The PDK used here is IHP SG13G2 with a modified .lib file: the timing, capacitance and power values were changed, while the .lef, .gds and wire RC files are unchanged. All results below are for the modified .lib, and differ from what the original PDK gives.

`config.mk`:
```
export PLATFORM = ihp-sg13g2
export DESIGN_NAME = bif_bus_responder
export DESIGN_NICKNAME = d
export VERILOG_FILES = /design/src/rtl/bif_bus_responder.sv
export SDC_FILE = /design/constraint.sdc
export NUM_CORES = 1
export LEC_CHECK = 0
export BUFFER_PORTS_ARGS = -buffer_cell sg13g2_buf_1
export CAP_MARGIN = 10
export CORE_MARGIN = 20
export CORE_UTILIZATION = 29
export CTS_CLUSTER_SIZE = 7
export DETAILED_ROUTE_END_ITERATION = 8
export LIB_FILES = /design/modified/sg13g2_stdcell_typ_1p20V_25C.lib
export PLACE_DENSITY_LB_ADDON = 0.3
export SLEW_MARGIN = 25
export SYNTH_ARGS = -nofsm -noshare
export SYNTH_HDL_FRONTEND = slang
export SYNTH_SLANG_ARGS = --single-unit
export TNS_END_PERCENT = 50
```
`constraint.sdc`:
```
create_clock -name OSC -period 2.7 [get_ports OSC]
set_clock_uncertainty 0.2 [all_clocks]
set_input_delay 0.135 -clock OSC [delete_from_list [all_inputs] [get_ports OSC]]
set_output_delay 0.135 -clock OSC [all_outputs]
set_load 0.02 [all_outputs]
```
`src/rtl/bif_bus_responder.sv`:
```
// Bus-slave responder for the ND-100 style backplane.
// Decodes address cycles, claims memory accesses inside the address window,
// and runs a LREQ/LACK handshake to a local back end. Data cycles are answered
// with BDRY_n, read data or BERROR_n. Refresh cycles produce a one-cycle
// REFRESH pulse. Every output is a register.
module bif_bus_responder #(
  parameter logic [23:0] BASE_ADDR = 24'h000000,
  parameter int unsigned SIZE_LOG2 = 20,
  parameter int unsigned DRY_SETUP = 2,
  parameter int unsigned TOUT_CYC  = 64
) (
  input  logic        OSC,
  input  logic        CLEAR,
  input  logic        BAPR_n,
  input  logic        BDAP_n,
  input  logic        BINPUT_n,
  input  logic        BMEM_n,
  input  logic        BREF_n,
  input  logic [23:0] BD_IN_n,
  output logic [15:0] BD_OUT_n,
  output logic        BD_OE,
  output logic        BDRY_n,
  output logic        BERROR_n,
  output logic        LREQ,
  output logic        LWRITE,
  output logic [23:0] LADDR,
  output logic [15:0] LWDATA,
  input  logic [15:0] LRDATA,
  input  logic        LACK,
  input  logic        LPERR,
  output logic        REFRESH
);

  typedef enum logic [2:0] {
    IDLE, NOSEL, ADDR, ACCESS, SETUP, READY, ABORT
  } busStateT;

  busStateT state, stateNext;

  // Two-flop synchronizers, bit order: {apr, dap, input, mem, ref}
  logic [4:0] syncA, syncB;
  logic aprS, dapS, inputS, memS, refS;

  logic [7:0]  cnt, cntNext;
  logic        isWrite, isWriteNext;
  logic        errFlag, errNext;
  logic        abortPend, abortNext;
  logic        windowHit;

  logic [23:0] laddrNext;
  logic [15:0] lwdataNext, bdOutNext;
  logic        refreshNext, lreqNext, lwriteNext, bdOeNext, bdryNext, berrNext;

  assign {aprS, dapS, inputS, memS, refS} = syncB;

  // Only the bits above the window size take part in the decode
  assign windowHit = ((~BD_IN_n[23:SIZE_LOG2]) == BASE_ADDR[23:SIZE_LOG2]);

  // Next-state, datapath capture and next-output computation
  always_comb begin
    stateNext   = state;
    cntNext     = cnt;
    isWriteNext = isWrite;
    errNext     = errFlag;
    abortNext   = abortPend;
    laddrNext   = LADDR;
    lwdataNext  = LWDATA;
    bdOutNext   = BD_OUT_n;
    refreshNext = 1'b0;

    unique case (state)
      IDLE: begin
        if (!aprS) begin
          if (!refS) begin
            refreshNext = 1'b1;
            stateNext   = NOSEL;
          end else if (!memS && windowHit) begin
            laddrNext = ~BD_IN_n;
            stateNext = ADDR;
          end else begin
            stateNext = NOSEL;
          end
        end
      end

      NOSEL: begin
        if (aprS) stateNext = IDLE;
      end

      ADDR: begin
        if (!dapS) begin
          isWriteNext = inputS;
          if (inputS) lwdataNext = ~BD_IN_n[15:0];
          cntNext   = '0;
          errNext   = 1'b0;
          abortNext = 1'b0;
          stateNext = ACCESS;
        end else if (aprS) begin
          stateNext = IDLE;
        end
      end

      ACCESS: begin
        // A master that drops BDAP_n early still gets its LREQ completed,
        // but the cycle ends in ABORT without any BDRY_n.
        abortNext = abortPend | dapS;
        if (LACK) begin
          bdOutNext = ~LRDATA;
          errNext   = LPERR;
          if (abortPend || dapS) begin
            stateNext = ABORT;
          end else if (isWrite) begin
            stateNext = READY;
          end else begin
            cntNext   = '0;
            stateNext = SETUP;
          end
        end else if (cnt == 8'(TOUT_CYC - 1)) begin
          errNext   = 1'b1;
          stateNext = (abortPend || dapS) ? ABORT : READY;
        end else begin
          cntNext = cnt + 8'd1;
        end
      end

      SETUP: begin
        if (cnt == 8'(DRY_SETUP - 1)) stateNext = READY;
        else                           cntNext   = cnt + 8'd1;
      end

      READY: begin
        if (dapS) stateNext = NOSEL;
      end

      ABORT: begin
        stateNext = NOSEL;
      end

      default: stateNext = IDLE;
    endcase

    // Outputs are decoded from the next state so they register with it
    lreqNext   = (stateNext == ACCESS);
    lwriteNext = (stateNext == ACCESS) && isWriteNext;
    bdOeNext   = !isWriteNext &&
                 ((stateNext == SETUP) || ((stateNext == READY) && BD_OE));
    bdryNext   = !(stateNext == READY);
    berrNext   = !((stateNext == READY) && errNext);
  end

  // State, synchronizer and output registers with synchronous clear
  always_ff @(posedge OSC) begin
    if (CLEAR) begin
      syncA     <= '1;
      syncB     <= '1;
      state     <= IDLE;
      cnt       <= '0;
      isWrite   <= 1'b0;
      errFlag   <= 1'b0;
      abortPend <= 1'b0;
      LADDR     <= '0;
      LWDATA    <= '0;
      BD_OUT_n  <= '1;
      BD_OE     <= 1'b0;
      BDRY_n    <= 1'b1;
      BERROR_n  <= 1'b1;
      LREQ      <= 1'b0;
      LWRITE    <= 1'b0;
      REFRESH   <= 1'b0;
    end else begin
      syncA     <= {BAPR_n, BDAP_n, BINPUT_n, BMEM_n, BREF_n};
      syncB     <= syncA;
      state     <= stateNext;
      cnt       <= cntNext;
      isWrite   <= isWriteNext;
      errFlag   <= errNext;
      abortPend <= abortNext;
      LADDR     <= laddrNext;
      LWDATA    <= lwdataNext;
      BD_OUT_n  <= bdOutNext;
      BD_OE     <= bdOeNext;
      BDRY_n    <= bdryNext;
      BERROR_n  <= berrNext;
      LREQ      <= lreqNext;
      LWRITE    <= lwriteNext;
      REFRESH   <= refreshNext;
    end
  end

endmodule
```
`ihp-sg13g2_excerpts/config.mk`:
```
# Some lines of ihp-sg13g2/config.mk
# The design's config.mk overrides what is set with ?=.
export DONT_USE_CELLS += \
sg13g2_lgcp_1 \
sg13g2_sighold \
sg13g2_slgcp_1 \
sg13g2_dfrbp_2
export IO_PLACER_V ?= Metal2
export IO_PLACER_H ?= Metal3
export CORE_MARGIN ?= 17.5
export PLACE_DENSITY ?= 0.65
export MIN_ROUTING_LAYER    ?= Metal2
export MAX_ROUTING_LAYER    ?= Metal5
```
`ihp-sg13g2_excerpts/tech.lef`:
```
# Some lines of ihp-sg13g2/lef/sg13g2_tech.lef
LAYER Metal1
  TYPE ROUTING ;
  DIRECTION HORIZONTAL ;
  PITCH 0.42 ;
  WIDTH 0.16 ;
END Metal1
LAYER Metal2
  TYPE ROUTING ;
  DIRECTION VERTICAL ;
  PITCH 0.48 ;
  WIDTH 0.20 ;
END Metal2
LAYER Metal3
  TYPE ROUTING ;
  DIRECTION HORIZONTAL ;
  PITCH 0.42 ;
  WIDTH 0.20 ;
END Metal3
LAYER Metal4
  TYPE ROUTING ;
  DIRECTION VERTICAL ;
  PITCH 0.48 ;
  WIDTH 0.20 ;
END Metal4
LAYER Metal5
  TYPE ROUTING ;
  DIRECTION HORIZONTAL ;
  PITCH 0.42 ;
  WIDTH 0.20 ;
END Metal5
# Some lines of ihp-sg13g2/lef/sg13g2_stdcell.lef
SITE CoreSite
  CLASS CORE ;
  SIZE 0.48 BY 3.78 ;
END CoreSite
```
`ihp-sg13g2_excerpts/setRC.tcl`:
```
# Some lines of ihp-sg13g2/setRC.tcl
# Resistance in kohm and capacitance in pF, per um of wire. Final timing uses extracted values instead.
set_layer_rc -layer Metal2 -resistance 2.53519E-03 -capacitance 1.69121E-04
set_layer_rc -layer Metal3 -resistance 1.54329E-03 -capacitance 1.82832E-04
set_layer_rc -layer Metal4 -resistance 6.31424E-04 -capacitance 1.66454E-04
set_layer_rc -layer Metal5 -resistance 6.84051E-04 -capacitance 8.57431E-05
set_wire_rc -signal -resistance 2.07259E-03 -capacitance 1.73072E-04
set_wire_rc -clock -resistance 2.48603E-03 -capacitance 1.44812E-04
```
`ihp-sg13g2_excerpts/modified/cells.lib`:
```
/* modified .lib: these are not the original PDK's values */
/* An excerpt, not the whole library; the values are the modified ones that the flow read. It holds,
   for a selection of cell families, the type with the most total area after synthesis (run 1). Some
   cells of the worst setup path after synthesis (run 1) are included. Some of that path's arcs have
   their delay table, with only the index points near the path's slews and loads. Where several
   tables fit an arc's edges, the slowest sets its delay; tables that set no delay on this path are
   left out. The other tables are samples, cut to their first index points. Everything else is left
   out. */
/* /design/modified/sg13g2_stdcell_typ_1p20V_25C.lib (modified) */
library (sg13g2_stdcell_typ_1p20V_25C) {
  delay_model : table_lookup;
  capacitive_load_unit (1,pf);
  leakage_power_unit : "1pW";
  time_unit : "1ns";
  voltage_unit : "1V";
  nom_voltage : 1.2;
  power_lut_template (POWER_7x7ds1) {
    variable_1 : input_transition_time;
    variable_2 : total_output_net_capacitance;
  }
  lu_table_template (TIMING_DELAY_7x7ds1) {
    variable_1 : input_net_transition;
    variable_2 : total_output_net_capacitance;
  }
  power_lut_template (passive_POWER_7x1ds1) {
    variable_1 : input_transition_time;
  }
  cell (sg13g2_a21o_1) {
    area : 12.7008;
    pin (X) {
      direction : "output";
      function : "((A1*A2)+B1)";
      timing () {
        related_pin : "A2";
        timing_sense : positive_unate;
        timing_type : combinational;
        when : "!B1";
        cell_fall (TIMING_DELAY_7x7ds1) {
          index_1 ("0.174, 0.3294");
          index_2 ("0.001, 0.0234");
          values ( \
            "0.311713, 0.446736", \
            "0.3776, 0.518807" \
          );
        }
      }
    }
    pin (A1) {
      direction : "input";
      capacitance : 0.00260888;
    }
    pin (A2) {
      direction : "input";
      capacitance : 0.00269505;
    }
    pin (B1) {
      direction : "input";
      capacitance : 0.00252636;
    }
  }
  cell (sg13g2_a21oi_1) {
    area : 9.072;
    cell_leakage_power : 116.767;
    pin (Y) {
      direction : "output";
      function : "!((A1*A2)+B1)";
      timing () {
        related_pin : "A2";
        timing_sense : negative_unate;
        timing_type : combinational;
        cell_rise (TIMING_DELAY_7x7ds1) {
          index_1 ("0.0186, 0.0966, 0.174");
          index_2 ("0.001, 0.0234");
          values ( \
            "0.111539, 0.378496", \
            "0.168743, 0.445863", \
            "0.203276, 0.502376" \
          );
        }
      }
    }
    pin (A1) {
      direction : "input";
      capacitance : 0.00289336;
    }
    pin (A2) {
      direction : "input";
      capacitance : 0.00292751;
    }
    pin (B1) {
      direction : "input";
      capacitance : 0.00276316;
    }
  }
  cell (sg13g2_and2_1) {
    area : 9.072;
    cell_leakage_power : 158.251;
    pin (X) {
      direction : "output";
      function : "(A*B)";
      timing () {
        related_pin : "A";
        timing_sense : positive_unate;
        timing_type : combinational;
        cell_rise (TIMING_DELAY_7x7ds1) {
          index_1 ("0.0186, 0.0966");
          index_2 ("0.001, 0.0234");
          values ( \
            "0.100772, 0.205325", \
            "0.149701, 0.255732" \
          );
        }
      }
    }
    pin (A) {
      direction : "input";
      capacitance : 0.00200862;
    }
    pin (B) {
      direction : "input";
      capacitance : 0.00200353;
    }
  }
  cell (sg13g2_buf_1) {
    area : 7.2576;
    cell_leakage_power : 121.349;
    pin (X) {
      direction : "output";
      function : "A";
      timing () {
        related_pin : "A";
        timing_sense : positive_unate;
        timing_type : combinational;
        cell_rise (TIMING_DELAY_7x7ds1) {
          index_1 ("0.0186, 0.0966, 0.174");
          index_2 ("0.001, 0.0234, 0.039");
          values ( \
            "0.0675932, 0.156828, 0.216092", \
            "0.112845, 0.20295, 0.26231", \
            "0.141152, 0.232259, 0.291506" \
          );
        }
      }
    }
    pin (A) {
      direction : "input";
      capacitance : 0.00203705;
    }
  }
  cell (sg13g2_dfrbpq_1) {
    area : 48.9888;
    cell_leakage_power : 546.252;
    pin (Q) {
      direction : "output";
      function : "IQ";
      timing () {
        related_pin : "CLK";
        timing_sense : non_unate;
        timing_type : rising_edge;
        cell_fall (TIMING_DELAY_7x7ds1) {
          index_1 ("0.0186, 0.0966");
          index_2 ("0.001, 0.0234");
          values ( \
            "0.220628, 0.299039", \
            "0.274408, 0.353" \
          );
        }
      }
    }
    pin (CLK) {
      direction : "input";
      capacitance : 0.00271429;
      internal_power () {
        rise_power (passive_POWER_7x1ds1) {
          index_1 ("0.0186, 0.0966, 0.174");
          values ( \
            "0.0119305, 0.0115133, 0.0115419" \
          );
        }
      }
    }
    pin (D) {
      direction : "input";
      capacitance : 0.00139123;
    }
    pin (RESET_B) {
      direction : "input";
      capacitance : 0.00498493;
    }
    ff (IQ,IQN) {
      clear : "RESET_B'";
      clocked_on : "CLK";
      next_state : "D";
    }
  }
  cell (sg13g2_inv_1) {
    area : 5.4432;
    cell_leakage_power : 114.666;
    pin (Y) {
      direction : "output";
      function : "!(A)";
      timing () {
        related_pin : "A";
        timing_sense : negative_unate;
        timing_type : combinational;
        cell_rise (TIMING_DELAY_7x7ds1) {
          index_1 ("0.0186, 0.0966, 0.174");
          index_2 ("0.001, 0.0234, 0.039");
          values ( \
            "0.041952, 0.17319, 0.261399", \
            "0.0812601, 0.259853, 0.351578", \
            "0.100897, 0.328501, 0.430923" \
          );
        }
      }
    }
    pin (A) {
      direction : "input";
      capacitance : 0.00286745;
    }
  }
  cell (sg13g2_mux2_1) {
    area : 18.144;
    cell_leakage_power : 354.728;
    pin (X) {
      direction : "output";
      function : "(!S*A0)+(S*A1)";
      timing () {
        related_pin : "A0";
        timing_sense : positive_unate;
        timing_type : combinational;
        cell_rise (TIMING_DELAY_7x7ds1) {
          index_1 ("0.0186, 0.0966, 0.174");
          index_2 ("0.001, 0.0234, 0.039");
          values ( \
            "0.162524, 0.307801, 0.399117", \
            "0.235581, 0.381542, 0.473057", \
            "0.285295, 0.433094, 0.524903" \
          );
        }
      }
    }
    pin (A0) {
      direction : "input";
      capacitance : 0.00266933;
    }
    pin (A1) {
      direction : "input";
      capacitance : 0.00276923;
    }
    pin (S) {
      direction : "input";
      capacitance : 0.0048483;
    }
  }
  cell (sg13g2_nand2_1) {
    area : 7.2576;
    cell_leakage_power : 128.368;
    pin (Y) {
      direction : "output";
      function : "!(A*B)";
      timing () {
        related_pin : "A";
        timing_sense : negative_unate;
        timing_type : combinational;
        cell_rise (TIMING_DELAY_7x7ds1) {
          index_1 ("0.0186, 0.0966");
          index_2 ("0.001, 0.0234");
          values ( \
            "0.0306693, 0.117261", \
            "0.0590026, 0.174843" \
          );
        }
      }
      internal_power () {
        related_pin : "B";
        rise_power (POWER_7x7ds1) {
          index_1 ("0.0186, 0.0966");
          index_2 ("0.001, 0.0234, 0.039");
          values ( \
            "0.00178388, 0.0019188, 0.00189623", \
            "0.00164437, 0.00179431, 0.00179907" \
          );
        }
      }
    }
    pin (A) {
      direction : "input";
      capacitance : 0.00204901;
    }
    pin (B) {
      direction : "input";
      capacitance : 0.00211447;
    }
  }
  cell (sg13g2_nor2_1) {
    area : 7.2576;
    cell_leakage_power : 118.581;
    pin (Y) {
      direction : "output";
      function : "!(A+B)";
    }
    pin (A) {
      direction : "input";
      capacitance : 0.00282783;
    }
    pin (B) {
      direction : "input";
      capacitance : 0.00271473;
    }
  }
  cell (sg13g2_nor4_2) {
    area : 21.7728;
    pin (Y) {
      direction : "output";
      function : "!(A+B+C+D)";
      timing () {
        related_pin : "D";
        timing_sense : negative_unate;
        timing_type : combinational;
        cell_rise (TIMING_DELAY_7x7ds1) {
          index_1 ("0.0966, 0.174");
          index_2 ("0.001, 0.0468, 0.078");
          values ( \
            "0.106441, 0.449603, 0.677676", \
            "0.128424, 0.483188, 0.71104" \
          );
        }
      }
    }
    pin (A) {
      direction : "input";
      capacitance : 0.00535576;
    }
    pin (B) {
      direction : "input";
      capacitance : 0.00531696;
    }
    pin (C) {
      direction : "input";
      capacitance : 0.00527502;
    }
    pin (D) {
      direction : "input";
      capacitance : 0.00514659;
    }
  }
  cell (sg13g2_o21ai_1) {
    area : 9.072;
    cell_leakage_power : 125.374;
    pin (Y) {
      direction : "output";
      function : "!((A1+A2)*B1)";
      timing () {
        related_pin : "A1";
        timing_sense : negative_unate;
        timing_type : combinational;
        cell_rise (TIMING_DELAY_7x7ds1) {
          index_1 ("0.0186, 0.0966, 0.174");
          index_2 ("0.001, 0.0234, 0.039");
          values ( \
            "0.0735256, 0.24599, 0.364082", \
            "0.104883, 0.281635, 0.400039", \
            "0.125272, 0.312142, 0.430979" \
          );
        }
      }
      internal_power () {
        related_pin : "B1";
        rise_power (POWER_7x7ds1) {
          index_1 ("0.0186, 0.0966");
          index_2 ("0.001, 0.0234, 0.039");
          values ( \
            "0.00122556, 0.00159721, 0.00159169", \
            "0.00111457, 0.0014264, 0.00145461" \
          );
        }
      }
    }
    pin (A1) {
      direction : "input";
      capacitance : 0.00242752;
    }
    pin (A2) {
      direction : "input";
      capacitance : 0.00240523;
    }
    pin (B1) {
      direction : "input";
      capacitance : 0.00231093;
    }
  }
  cell (sg13g2_or2_1) {
    area : 9.072;
    cell_leakage_power : 141.321;
    pin (X) {
      direction : "output";
      function : "(A+B)";
    }
    pin (A) {
      direction : "input";
      capacitance : 0.0025675;
    }
    pin (B) {
      direction : "input";
      capacitance : 0.002389;
    }
  }
  cell (sg13g2_or4_1) {
    area : 14.5152;
    pin (X) {
      direction : "output";
      function : "(A+B+C+D)";
      timing () {
        related_pin : "A";
        timing_sense : positive_unate;
        timing_type : combinational;
        cell_fall (TIMING_DELAY_7x7ds1) {
          index_1 ("0.0186, 0.0966, 0.174");
          index_2 ("0.001, 0.0234, 0.039");
          values ( \
            "0.385693, 0.565714, 0.650715", \
            "0.439896, 0.619874, 0.706363", \
            "0.478996, 0.66027, 0.74603" \
          );
        }
      }
    }
    pin (A) {
      direction : "input";
      capacitance : 0.00269136;
    }
    pin (B) {
      direction : "input";
      capacitance : 0.00259704;
    }
    pin (C) {
      direction : "input";
      capacitance : 0.00256297;
    }
    pin (D) {
      direction : "input";
      capacitance : 0.00247758;
    }
  }
  cell (sg13g2_tiehi) {
    area : 7.2576;
    cell_leakage_power : 78.9699;
    pin (L_HI) {
      direction : "output";
      function : "1";
    }
  }
  cell (sg13g2_xnor2_1) {
    area : 14.5152;
    cell_leakage_power : 225.93;
    pin (Y) {
      direction : "output";
      function : "!(A^B)";
      timing () {
        related_pin : "A";
        timing_sense : non_unate;
        timing_type : combinational;
        cell_rise (TIMING_DELAY_7x7ds1) {
          index_1 ("0.0186, 0.0966");
          index_2 ("0.001, 0.0234, 0.039");
          values ( \
            "0.0941053, 0.322498, 0.47808", \
            "0.141752, 0.378149, 0.534361" \
          );
        }
      }
    }
    pin (A) {
      direction : "input";
      capacitance : 0.00505961;
    }
    pin (B) {
      direction : "input";
      capacitance : 0.00457948;
    }
  }
}
```
The following results are with the modified .lib, not the original.
# The excerpt's cells in the synthesized netlist (run 1)
# synth_cell_usage
lib_cell	count	total_area_um2
dfrbpq_1	86	4213.0
o21ai_1	66	598.8
nand2_1	77	558.8
nor2_1	47	341.1
buf_1	19	137.9
or2_1	12	108.9
a21oi_1	10	90.7
and2_1	10	90.7
a21o_1	6	76.2
inv_1	11	59.9
nor4_2	2	43.5
or4_1	3	43.5
mux2_1	1	18.1
xnor2_1	1	14.5
tiehi	1	7.3
other types (14)	50	538.7
total	402	6941.7

# Worst setup path after synthesis (run 1), arc by arc
# Ideal clock, no wire load.
# synth_path_start
kind	register -> register
launch_clock_arrival_ns	0.0000
# synth_path_arcs
lib_cell	arc	edges	in_slew_ns	fanout	load_cap_pF	arc_delay_ns	out_arrival_ns
dfrbpq_1	CLK -> Q	rise -> fall	0.0000	5	0.0146	0.2552	0.2552
or4_1	A -> X	fall -> fall	0.0763	1	0.0050	0.4577	0.7129
nor4_2	D -> Y	fall -> rise	0.1003	3	0.0080	0.1603	0.8732
a22oi_1	A2 -> Y	rise -> fall	0.1674	8	0.0171	0.3632	1.2364
a21o_1	A2 -> X	fall -> fall	0.2747	1	0.0029	0.3661	1.6025
a21oi_1	A2 -> Y	fall -> rise	0.0646	1	0.0014	0.1500	1.7525
# synth_path_end
arrival_time_ns	1.7525
required_time_ns	2.2912
slack_ns	0.5387

The following results are with the modified .lib, not the original.
==> key figures, run 1 <==
Die
  – Die Y: 195 microns
  – # rows: 40
  – Die W: 195 microns
  – Initial Utilization: 29.8%
  – Area of the core: 23300 sq um
  – # Taps: 0
  – Die area: 37900 sq um
  – Ports: 111

Place
  – DP Wirelength: 11.5 mm
  – Gpl congestion: 0.544
  – Placed Area: 8460 sq um
  – Port bufs: 110

GRT
  – Gr usage total: 5.42%
  – GR Util Metal3: 8.04%
  – GR peak layer: Metal2
  – Initial antenna violation count: 0
  – Largest net degree at the start of global routing: 17
  – Metal4 Usage GRT: 0%
  – Global route overflow: 0
  – GR Util Metal2: 14.4%
  – First-pass GRT wire length: 23.4 mm
  – Vias in the first global route: 3549

Drt
  – Via-to-Cell Ratio: 5.03
  – Residual DRC: 0
  – Final wirelength: 14.8 mm
  – Initial DRC count: 180
  – DR vias: 3447
  – Pre-antenna DRT Iters: 4
  – Routed len/inst: 21.6 microns
  – ANT nets after route: 0

Critical path
  – CP max-delay cell: or4_1
  – Worst r2r src: state[0]
  – Worst path cell trace: or4_1, nor3_1, buf_1, buf_1, buf_1, nand2_1, o21ai_1, nor2_1
  – Worst EP arrival: 2440 ps
  – CP max stage delay: 520 ps
  – CP Capture Type: flop
  – CP most frequent cell: buf_1
  – R2R cell count: 8
  – Reg-to-reg endpoint: LADDR[1]
  – CP Max Fanout: 8
  – Reg2reg setup slack: 290 ps
  – Critical path data required time: 2730 ps
  – Crit path launch type: flop
  – Critical path class: reg -> reg

Timing
  – Count of final setup violators: 0
  – Maximum clock frequency: 416 MHz
  – Setup TNS Final: 0 ps
  – Hold slack: -3.86 ps
  – Worst-Margin Slew: 428 ps
  – Max Slew Vio Count: 0
  – RSZ-0062 raised after global routing: false
  – Min Clock Period, post-route: 2410 ps
  – Max-fanout violation count: 1
  – Slew Limit Headroom: 82.9%
  – Final worst path period share: 89.1%
  – Final hold vios: 2

Hold path
  – Hold Path Class: in -> reg
  – WHS Endpoint: syncA[1]
  – Hold Path Stages: 2
  – HP Start: CLEAR

Power
  – Power Dens Cells: 329 nW/um^2
  – VDD IR-drop max: 5.08 mV
  – Pleak: 1170 nW

Status
  – Failing checks: negative hold slack, max-fanout violations
  – Status: finished, violations left

Logic synthesis
  – Post-Syn Instances: 402
  – Mapped Area: 6940 sq um
  – Yosys warns: 1
  – Post-synth top area share: 60.7%
  – Cell variety after synth: 29
  – Commonest cells post-synth: dfrbpq_1, nand2_1, o21ai_1
  – Most used DFF post-synth: dfrbpq_1
  – Sequential fraction of the synthesis area: 60.7%
  – Number of synthesized register bits: 86
  – Synth Area per Inst: 17.3 sq um
  – Most frequent cell after synthesis: dfrbpq_1
  – Largest area contributor in the netlist: dfrbpq_1
  – Synth area leaders: dfrbpq_1, o21ai_1, nand2_1

Clock network
  – CTS tree: done
  – Clk slew on worst S/H paths: 40 ps
  – Root Buffer: buf_8
  – Max clock buf depth: 2
  – Clock sinks: 86
  – Setup Buffers After CTS: 0
  – Number of CTS-inserted buffers: 17
  – Clock Latency Late Sink: 410 ps
  – CTS HTree Levels: 4

Layout
  – Area growth from synthesis to layout: 44.1%
  – Share of layout cells above drive strength 1: 2.92%
  – Cell area after layout: 10000 sq um
  – Nets@finish: 726
  – Ant diodes: 0

Job
  – Max capacitance violation total: 0
==> repair_timing <==
| item | 4_1_cts | 5_1_grt |
|---|---|---|
| gates resized for setup | 0 | 0 |
| hold endpoints to repair | 58 | 0 |
| hold buffers | 45 | 0 |
==> metal layers <==
| metal | share of wire [%] | routed length [microns] | vias to the layer above |
|---|---|---|---|
| Metal5 | 0 | 0 | - |
| Metal3 | 43 | 6300 | 56 |
| Metal4 | 1.2 | 185 | 0 |
| Metal1 | - | - | 1895 |
| Metal2 | 56 | 8340 | 1496 |
==> worst max path at each step <==
stage                  start        to  depth (start not counted)  slack (ps)
CTS                 state[2]  LADDR[1]                          8         290
global placement      cnt[3]    cnt[6]                          6         400
detailed placement  state[2]  LADDR[1]                          8         300
global route        state[1]    cnt[6]                          7          60
floorplan             cnt[2]    cnt[0]                          5         540
finish              state[0]  LADDR[1]                          8         290
==> registers in the layout, indices dropped and copies added (netlist names), 3 cells and up <==
signal    flops
state         3
BD_OUT_n     16
syncA         5
syncB         5
LADDR        24
cnt           8
LWDATA       16
==> cell type report <==
| class | count | area [sq um] |
|---|---|---|
| flip-flops and latches | 86 | 4210 |
| multi-input cells | 282 | 2490 |
| fillers | 1425 | 13300 |
| inverters | 11 | 59.9 |
| clock inverters | 10 | 54.4 |
| tie cells | 86 | 624 |
| repair buffers | 193 | 1810 |
| clock buffers | 17 | 749 |
==> placed cells by master, fill, tap and decap left out, drive strengths merged, types with 10 or more instances in the layout <==
| cell type | count |
|---|---|
| or2 | 12 |
| o21ai | 66 |
| dfrbpq | 86 |
| dlygate4sd3 | 45 |
| a21oi | 10 |
| and2 | 10 |
| buf | 165 |
| nor2 | 47 |
| nand2 | 77 |
| inv | 21 |
| tiehi | 86 |
==> stage by stage <==
stage          total power, mW  util (%)  instances  setup slack (ps)
6_report                  3.29      42.9        685               294
3_5_place_dp              1.89      36.3        613               303
3_3_place_gp              1.89      36.3        613               402
5_1_grt                   3.38      42.9        685              64.0
4_1_cts                   3.32      42.9        685               285
2_1_floorplan             1.86         -        487               539
==> kinds of logic after synthesis <==
logic type                count (synthesis)  share of synthesized area, %
AOI/OAI and AO/OA                        90                          12.4
xor gates and xnor gates                  1                         0.209
buffers and inverters                    33                          3.32
DFF                                      86                          60.7
muxes                                     1                         0.261
other                                     1                         0.105
and+or+nand+nor                         190                          23.0
==> power breakdown <==
group / internal [mW] / total, mW / switching, mW
sequential: 1.81 / 1.81 / 0.00250
clock: 0.993 / 1.38 / 0.386
combinational: 0.0579 / 0.0999 / 0.0420
total: 2.86 / 3.29 / 0.431
==> worst max-delay path, delay by kind of cell, from the launching register on <==
| kind | cells | cell delay [ps] |
|---|---|---|
| simple gates | 4 | 950 |
| compound gates | 1 | 60 |
| buf+inv | 3 | 690 |
| flops | 1 | 340 |
(Power assumes the default switching activity.)
==> inputs of run 2 (changes only) <==
--- a/config.mk
+++ b/config.mk
@@ -5,6 +5,7 @@
 export SDC_FILE = /design/constraint.sdc
 export NUM_CORES = 1
 export LEC_CHECK = 0
+export ABC_AREA = 1
 export BUFFER_PORTS_ARGS = -buffer_cell sg13g2_buf_1
 export CAP_MARGIN = 10
 export CORE_MARGIN = 20
The following results are with the modified .lib, not the original.
==> run 2 against run 1 <==
  * The flow finishes with violations (max-fanout violations)
  * Clock-buffer cell count did not move
  * Flip-flop and latch count did not move
  * Sequential power barely moved
  * Critical path type unchanged
  * Critical endpoint is now LADDR[10]
  * Highest routed layer unchanged
==> key figures, run 2 <==
Drt
  – Final wirelength: 14.6 mm (-1.5%)
  – Via-to-Cell Ratio: 4.84 (-3.9%)
  – Routed len/inst: 21.8 microns (+0.53%)
  – Metal4 Wirelength: 72 microns (-61%)
  – WL Metal3: 6.69 mm (+6.1%)
  – DR vias: 3246 (-5.8%)
  – ANT nets after route: 0 (unchanged)
  – Wl on Metal2: 7.84 mm (-6.0%)
  – Initial DRC count: 110 (-39%)
  – Residual DRC: 0 (unchanged)
  – Pre-antenna DRT Iters: 4 (unchanged)

GRT
  – First-pass GRT wire length: 23.2 mm (-0.71%)
  – Vias in the first global route: 3541 (-0.23%)
  – Gr usage total: 5.35% (-0.068 points)
  – Global route overflow: 0 (unchanged)
  – Largest net degree at the start of global routing: 17 (unchanged)
  – Initial antenna violation count: 0 (unchanged)

Die
  – Die W: 196 microns (+0.49%)
  – Ports: 111 (unchanged)
  – # rows: 40 (unchanged)
  – Die Y: 196 microns (+0.49%)
  – Area of the core: 23400 sq um (+0.62%)
  – Initial Utilization: 30.0% (+0.18 points)
  – # Taps: 0 (unchanged)
  – Die area: 38300 sq um (+0.98%)

Layout
  – Most common cell after layout, fill and taps aside: buf_1
  – Max reg flops: 24 (unchanged)
  – Share of layout cells above drive strength 1: 9.24% (+6.3 points)
  – Nets@finish: 712 (-1.9%)
  – Post-Layout Cell Count: 671 (-2.0%)
  – Largest Register: LADDR
  – Most frequent cells in the layout: buf_1, dfrbpq_1, tiehi, o21ai_1, dlygate4sd3_1
  – Top flop regs: LADDR (24), BD_OUT_n (16), LWDATA (16)
  – Ant diodes: 0 (unchanged)
  – Area growth from synthesis to layout: 42.0%

Timing
  – Max Slew Vio Count: 0 (unchanged)
  – Min Clock Period, post-route: 2130 ps (-279 ps)
  – Max-fanout violation count: 1 (unchanged)
  – Final worst path period share: 78.8% (-10 points)
  – Final hold vios: 0 (-2)
  – Setup TNS Final: 0 ps (unchanged)
  – Slew Limit Headroom: 87.8% (+4.9 points)
  – RSZ-0062 raised after global routing: false
  – Count of final setup violators: 0 (unchanged)
  – Hold slack: 102 ps (+106 ps)
  – Maximum clock frequency: 470 MHz (+13%)
  – Worst-Margin Slew: 306 ps (-122 ps)

Logic synthesis
  – Main combinational cell family by area after synthesis: simple AND/OR/NAND/NOR gates
  – Synth area leaders: dfrbpq_1, o21ai_1, a21oi_1
  – Synth Area per Inst: 17.5 sq um (+1.5%)
  – Commonest cells post-synth: dfrbpq_1, o21ai_1, nand2_1
  – Yosys warns: 1 (unchanged)
  – Cell variety after synth: 25 (-14%)
  – Most used DFF post-synth: dfrbpq_1
  – Mapped Area: 7030 sq um (+1.2%)
  – Mux cell area share after synthesis: 0% (-0.26 points)
  – Post-Syn Instances: 401 (-0.25%)
  – Compound-gate portion of the synthesized area: 11.1% (-1.3 points)
  – Number of synthesized register bits: 86 (unchanged)
  – Post-synth top area share: 60.0% (-0.74 points)
  – Xor/xnor cell area share of the yosys netlist: 0.826% (+0.62 points)
  – Simple-Gate Fraction of Synth Area: 23.6% (+0.65 points)
  – Largest area contributor in the netlist: dfrbpq_1
  – Sequential fraction of the synthesis area: 60.0% (-0.74 points)
  – Most frequent cell after synthesis: dfrbpq_1

Clock network
  – CTS HTree Levels: 4 (unchanged)
  – Max clock buf depth: 2 (unchanged)
  – Clock Latency Late Sink: 400 ps (about the same)
  – CTS tree: done
  – Root Buffer: buf_8
  – Number of CTS-inserted buffers: 17 (unchanged)
  – Clk slew on worst S/H paths: 40 ps (about the same)
  – Setup Buffers After CTS: 0 (unchanged)
  – Clock sinks: 86 (unchanged)

Place
  – Port bufs: 110 (unchanged)
  – DP Wirelength: 11.4 mm (-1.2%)
  – DP Cell Count: 601 (-2.0%)
  – Gpl congestion: 0.592 (+8.7%)

Job
  – Max capacitance violation total: 0 (unchanged)

Critical path
  – CP Max Fanout: 8 (unchanged)
  – Critical path data required time: 2690 ps (-40 ps)
  – Crit path launch type: flop
  – Critical path class: reg -> reg
  – Worst EP arrival: 2120 ps (-320 ps)
  – CP Capture Type: flop

Power
  – Power Dens Cells: 330 nW/um^2 (+0.33%)
  – Pleak: 1200 nW (+2.3%)
  – VDD IR-drop max: 3.20 mV (-37%)

Hold path
  – Hold Path Class: in -> reg

Status
  – Status: finished, violations left
  – Failing checks: max-fanout violations
[run 2: changes by cell type after synthesis, moves of 9 or more]
cell / delta
buf_1: -11
a21oi_1: +27
buf_2: +9
nand3_1: +18
nor2_2: +12
nand2b_1: +22
and2_1: -9
o21ai_1: -17
nor2_1: -17
nand2_1: -39
nor2b_2: +20
or2_1: -12
[run 2: layer usage]
layer | share of wire [%] | vias to the layer above | global-route usage [%]
Metal5 | 0 | - | 0
Metal1 | - | 1828 | -
Metal2 | 54 | 1399 | 13.0
Metal3 | 46 | 19 | 8.83
Metal4 | 0.49 | 0 | 0
[run 2: kinds of logic after synthesis]
group | count (synthesis)
XOR/XNOR | 4
flip-flops | 86
other | 1
AND/OR/NAND/NOR | 182
buffers and inverters | 42
AO/OA/AOI/OAI | 86
[run 2: final timing paths]
check / slack (ps) / start / end / depth (start not counted)
max: 570 / state[2] / LADDR[10] / 8
max reg2reg: 570 / state[2] / LADDR[10] / 8
min: 100 / BD_IN_n[20] / LADDR[20] / 5
min reg2reg: 180 / syncB[0] / REFRESH / 1
[run 2: per-stage QoR]
step / total power [mW] / area (sq um) / utilization, % / worst slack (ps)
CTS: 3.33 / 9980 / 42.6 / 555
global placement: 1.89 / 8470 / 36.1 / 705
floorplan: 1.87 / 7640 / - / 1100
finish: 3.29 / 9980 / 42.6 / 572
detailed placement: 1.90 / 8470 / 36.1 / 584
global route: 3.39 / 9980 / 42.6 / 304
[run 2: where the power goes]
group,switching (mW),internal [mW]
registers,0.00179,1.81
logic,0.0425,0.0632
clock network,0.385,0.992
[run 2: final cells by class]
| cell class | instances | area, sq um |
|---|---|---|
| Timing Repair Buffer | 178 | 1700 |
| Tie cell | 86 | 624 |
| Clock buffer | 17 | 749 |
| Multi-Input combinational cell | 272 | 2500 |
| Fill cell | 1461 | 13500 |
| Clock inverter | 10 | 54.4 |
| Sequential cell | 86 | 4210 |
| Inverter | 22 | 136 |
[run 2: worst max-delay path, cell delays in order, from the launching register on]
cell and delay [ps]:
dfrbpq_1 330, nor2_2 110, and2_1 180, nand2_2 160, inv_2 210, buf_2 230, buf_1 240, o21ai_1 100
a21oi_1 150
[run 2: timing repair]
item | 4_1_cts | 5_1_grt
hold buffers | 43 | 0
gates resized for setup | 0 | 0
endpoints found under the hold margin | 61 | 0
==> inputs of run 3 (changes only) <==
==> constraint.sdc (replaced) <==
create_clock -name OSC -period 2 [get_ports OSC]
set_clock_uncertainty 0.2 [all_clocks]
set_input_delay 0.1 -clock OSC [delete_from_list [all_inputs] [get_ports OSC]]
set_output_delay 0.1 -clock OSC [all_outputs]
set_load 0.02 [all_outputs]
The following results are with the modified .lib, not the original.
==> run 3 against run 2 <==
  * Sequential power rose by 35%
  * Critical endpoint is now cnt[4]
  * Non-clock buffer count up 18
  * Die area unchanged
  * Global-route usage rose by 0.27 points
  * Via count is 3.0% higher
  * Flip-flop and latch count did not move
  * First-iteration DRC count grew 21%
  * The flow still finishes with violations (max-fanout violations)
  * Sequential share of layout area down 0.86 points
  * Clock power grew 36%
  * Final area rose by 2.2%
  * Wire length increased by 4.8%
  * Cell count up 2.7%
==> key figures, run 3 (synthesis results as in run 2) <==
Status
  – Failing checks: max-fanout violations
  – Status: finished, violations left

Clock network
  – Max clock buf depth: 2 (unchanged)
  – Clock Latency Late Sink: 410 ps (about the same)
  – Number of CTS-inserted buffers: 17 (unchanged)
  – CTS HTree Levels: 4 (unchanged)
  – Clk slew on worst S/H paths: 50 ps (about the same)
  – Root Buffer: buf_8
  – Clock sinks: 86 (unchanged)
  – CTS tree: done

Critical path
  – CP Max Fanout: 8 (unchanged)
  – Crit path launch type: flop
  – Worst EP arrival: 1890 ps (-230 ps)
  – Critical path class: reg -> reg
  – Critical path data required time: 2030 ps (-660 ps)
  – CP Capture Type: flop
  – Reg2reg setup slack: 140 ps (-440 ps)

Power
  – Power Dens Cells: 438 nW/um^2 (+33%)
  – VDD IR-drop max: 9.99 mV (+210%)
  – Pleak: 1180 nW (-1.2%)

Die
  – Die area: 38300 sq um (unchanged)
  – Die Y: 196 microns (unchanged)
  – Ports: 111 (unchanged)
  – Area of the core: 23400 sq um (unchanged)
  – Die W: 196 microns (unchanged)
  – # rows: 40 (unchanged)
  – # Taps: 0 (unchanged)
  – Initial Utilization: 30.0% (unchanged)

Layout
  – Cell area after layout: 10200 sq um (+2.2%)
  – Most frequent cells in the layout: buf_1, tiehi, dfrbpq_1, o21ai_1, dlygate4sd3_1
  – Nets@finish: 730 (+2.5%)
  – Final core occ: 43.5% (+0.94 points)
  – Max reg flops: 24 (unchanged)
  – Largest Register: LADDR
  – Share of layout cells above drive strength 1: 11.5% (+2.2 points)
  – Area growth from synthesis to layout: 45.1%
  – Top flop regs: LADDR (24), BD_OUT_n (16), LWDATA (16)
  – Ant diodes: 0 (unchanged)
  – Most common cell after layout, fill and taps aside: buf_1

Timing
  – Final worst path period share: 93.2% (+14 points)
  – Setup ws final: 136 ps (-436 ps)
  – Slew Limit Headroom: 89.1% (+1.3 points)
  – Max-fanout violation count: 1 (unchanged)
  – Count of final setup violators: 0 (unchanged)
  – Worst-Margin Slew: 273 ps (-33.5 ps)
  – Hold slack: 106 ps (+3.80 ps)
  – Final hold vios: 0 (unchanged)
  – Maximum clock frequency: 536 MHz (+14%)
  – Max Slew Vio Count: 0 (unchanged)
  – Min Clock Period, post-route: 1860 ps (-264 ps)

Place
  – Port bufs: 110 (unchanged)
  – Gpl congestion: 0.582 (-1.6%)
  – Pre-CTS setup slack: 103 ps (-481 ps)
  – Placed Area: 8590 sq um (+1.4%)
  – DP Wirelength: 11.8 mm (+3.6%)

Drt
  – ANT nets after route: 0 (unchanged)
  – Routed len/inst: 22.2 microns (+2.1%)
  – Via-to-Cell Ratio: 4.85 (+0.36%)
  – Pre-antenna DRT Iters: 4 (unchanged)
  – Final wirelength: 15.3 mm (+4.8%)
  – DR vias: 3345 (+3.0%)
  – Residual DRC: 0 (unchanged)
  – Initial DRC count: 133 (+21%)

GRT
  – First-pass GRT wire length: 24.0 mm (+3.2%)
  – Initial antenna violation count: 0 (unchanged)
  – Global route overflow: 0 (unchanged)
  – Vias in the first global route: 3645 (+2.9%)
  – Gr usage total: 5.62% (+0.27 points)
  – Largest net degree at the start of global routing: 17 (unchanged)

Job
  – Max capacitance violation total: 0 (unchanged)

Hold path
  – Hold Path Class: in -> reg
run 3: final timing paths:
kind | from | to | cells past startpoint
worst min-delay path | BD_IN_n[20] | BERROR_n | 7
worst max register to register | state[2] | cnt[4] | 10
worst min register to register | syncB[0] | REFRESH | 1
worst max-delay path | state[2] | cnt[4] | 10
run 3: stage by stage:
stage          TNS, ps  cells  power [mW]
2_1_floorplan        0    486        2.52
4_1_cts              0    684        4.50
5_1_grt          -13.4    689        4.61
6_report             0    689        4.47
3_3_place_gp         0    614        2.56
3_5_place_dp         0    614        2.56
run 3: area by class of cell:
type | count | area [sq um]
Multi-Input combinational cell | 272 | 2520
Clock inverter | 10 | 54.4
Inverter | 22 | 140
Clock buffer | 17 | 749
Sequential cell | 86 | 4220
Tie cell | 86 | 624
Timing Repair Buffer | 196 | 1890
Fill cell | 1441 | 13200
run 3: critical path, cell delays in order (launching register included):
cell and delay (ps):
dfrbpq_2 310, inv_2 90, nand3_1 160, buf_1 170, o21ai_1 200, nor2b_2 210
nor2b_2 60, buf_8 130, nor2_2 70, nor2b_2 50, nor2b_2 50
run 3: timing repair:
item | 4_1_cts | 5_1_grt
gates resized for setup | 0 | 13
hold buffers | 43 | 0
setup buffers | 0 | 5
setup endpoints to repair | 0 | 43
hold endpoints to repair | 60 | 0
run 3: routing by layer:
layer	up-vias	track usage [%]	routed length, microns
Metal1	1859	-	-
Metal3	32	9.41	6990
Metal2	1454	13.5	8150
Metal5	-	0	0
Metal4	0	0	163
run 3: power by group:
| group | switching, mW | internal, mW | total, mW |
|---|---|---|---|
| Sequential | 0.00266 | 2.44 | 2.44 |
| Combinational | 0.0587 | 0.0852 | 0.144 |
| Clock | 0.540 | 1.34 | 1.88 |
| Total | 0.601 | 3.87 | 4.47 |
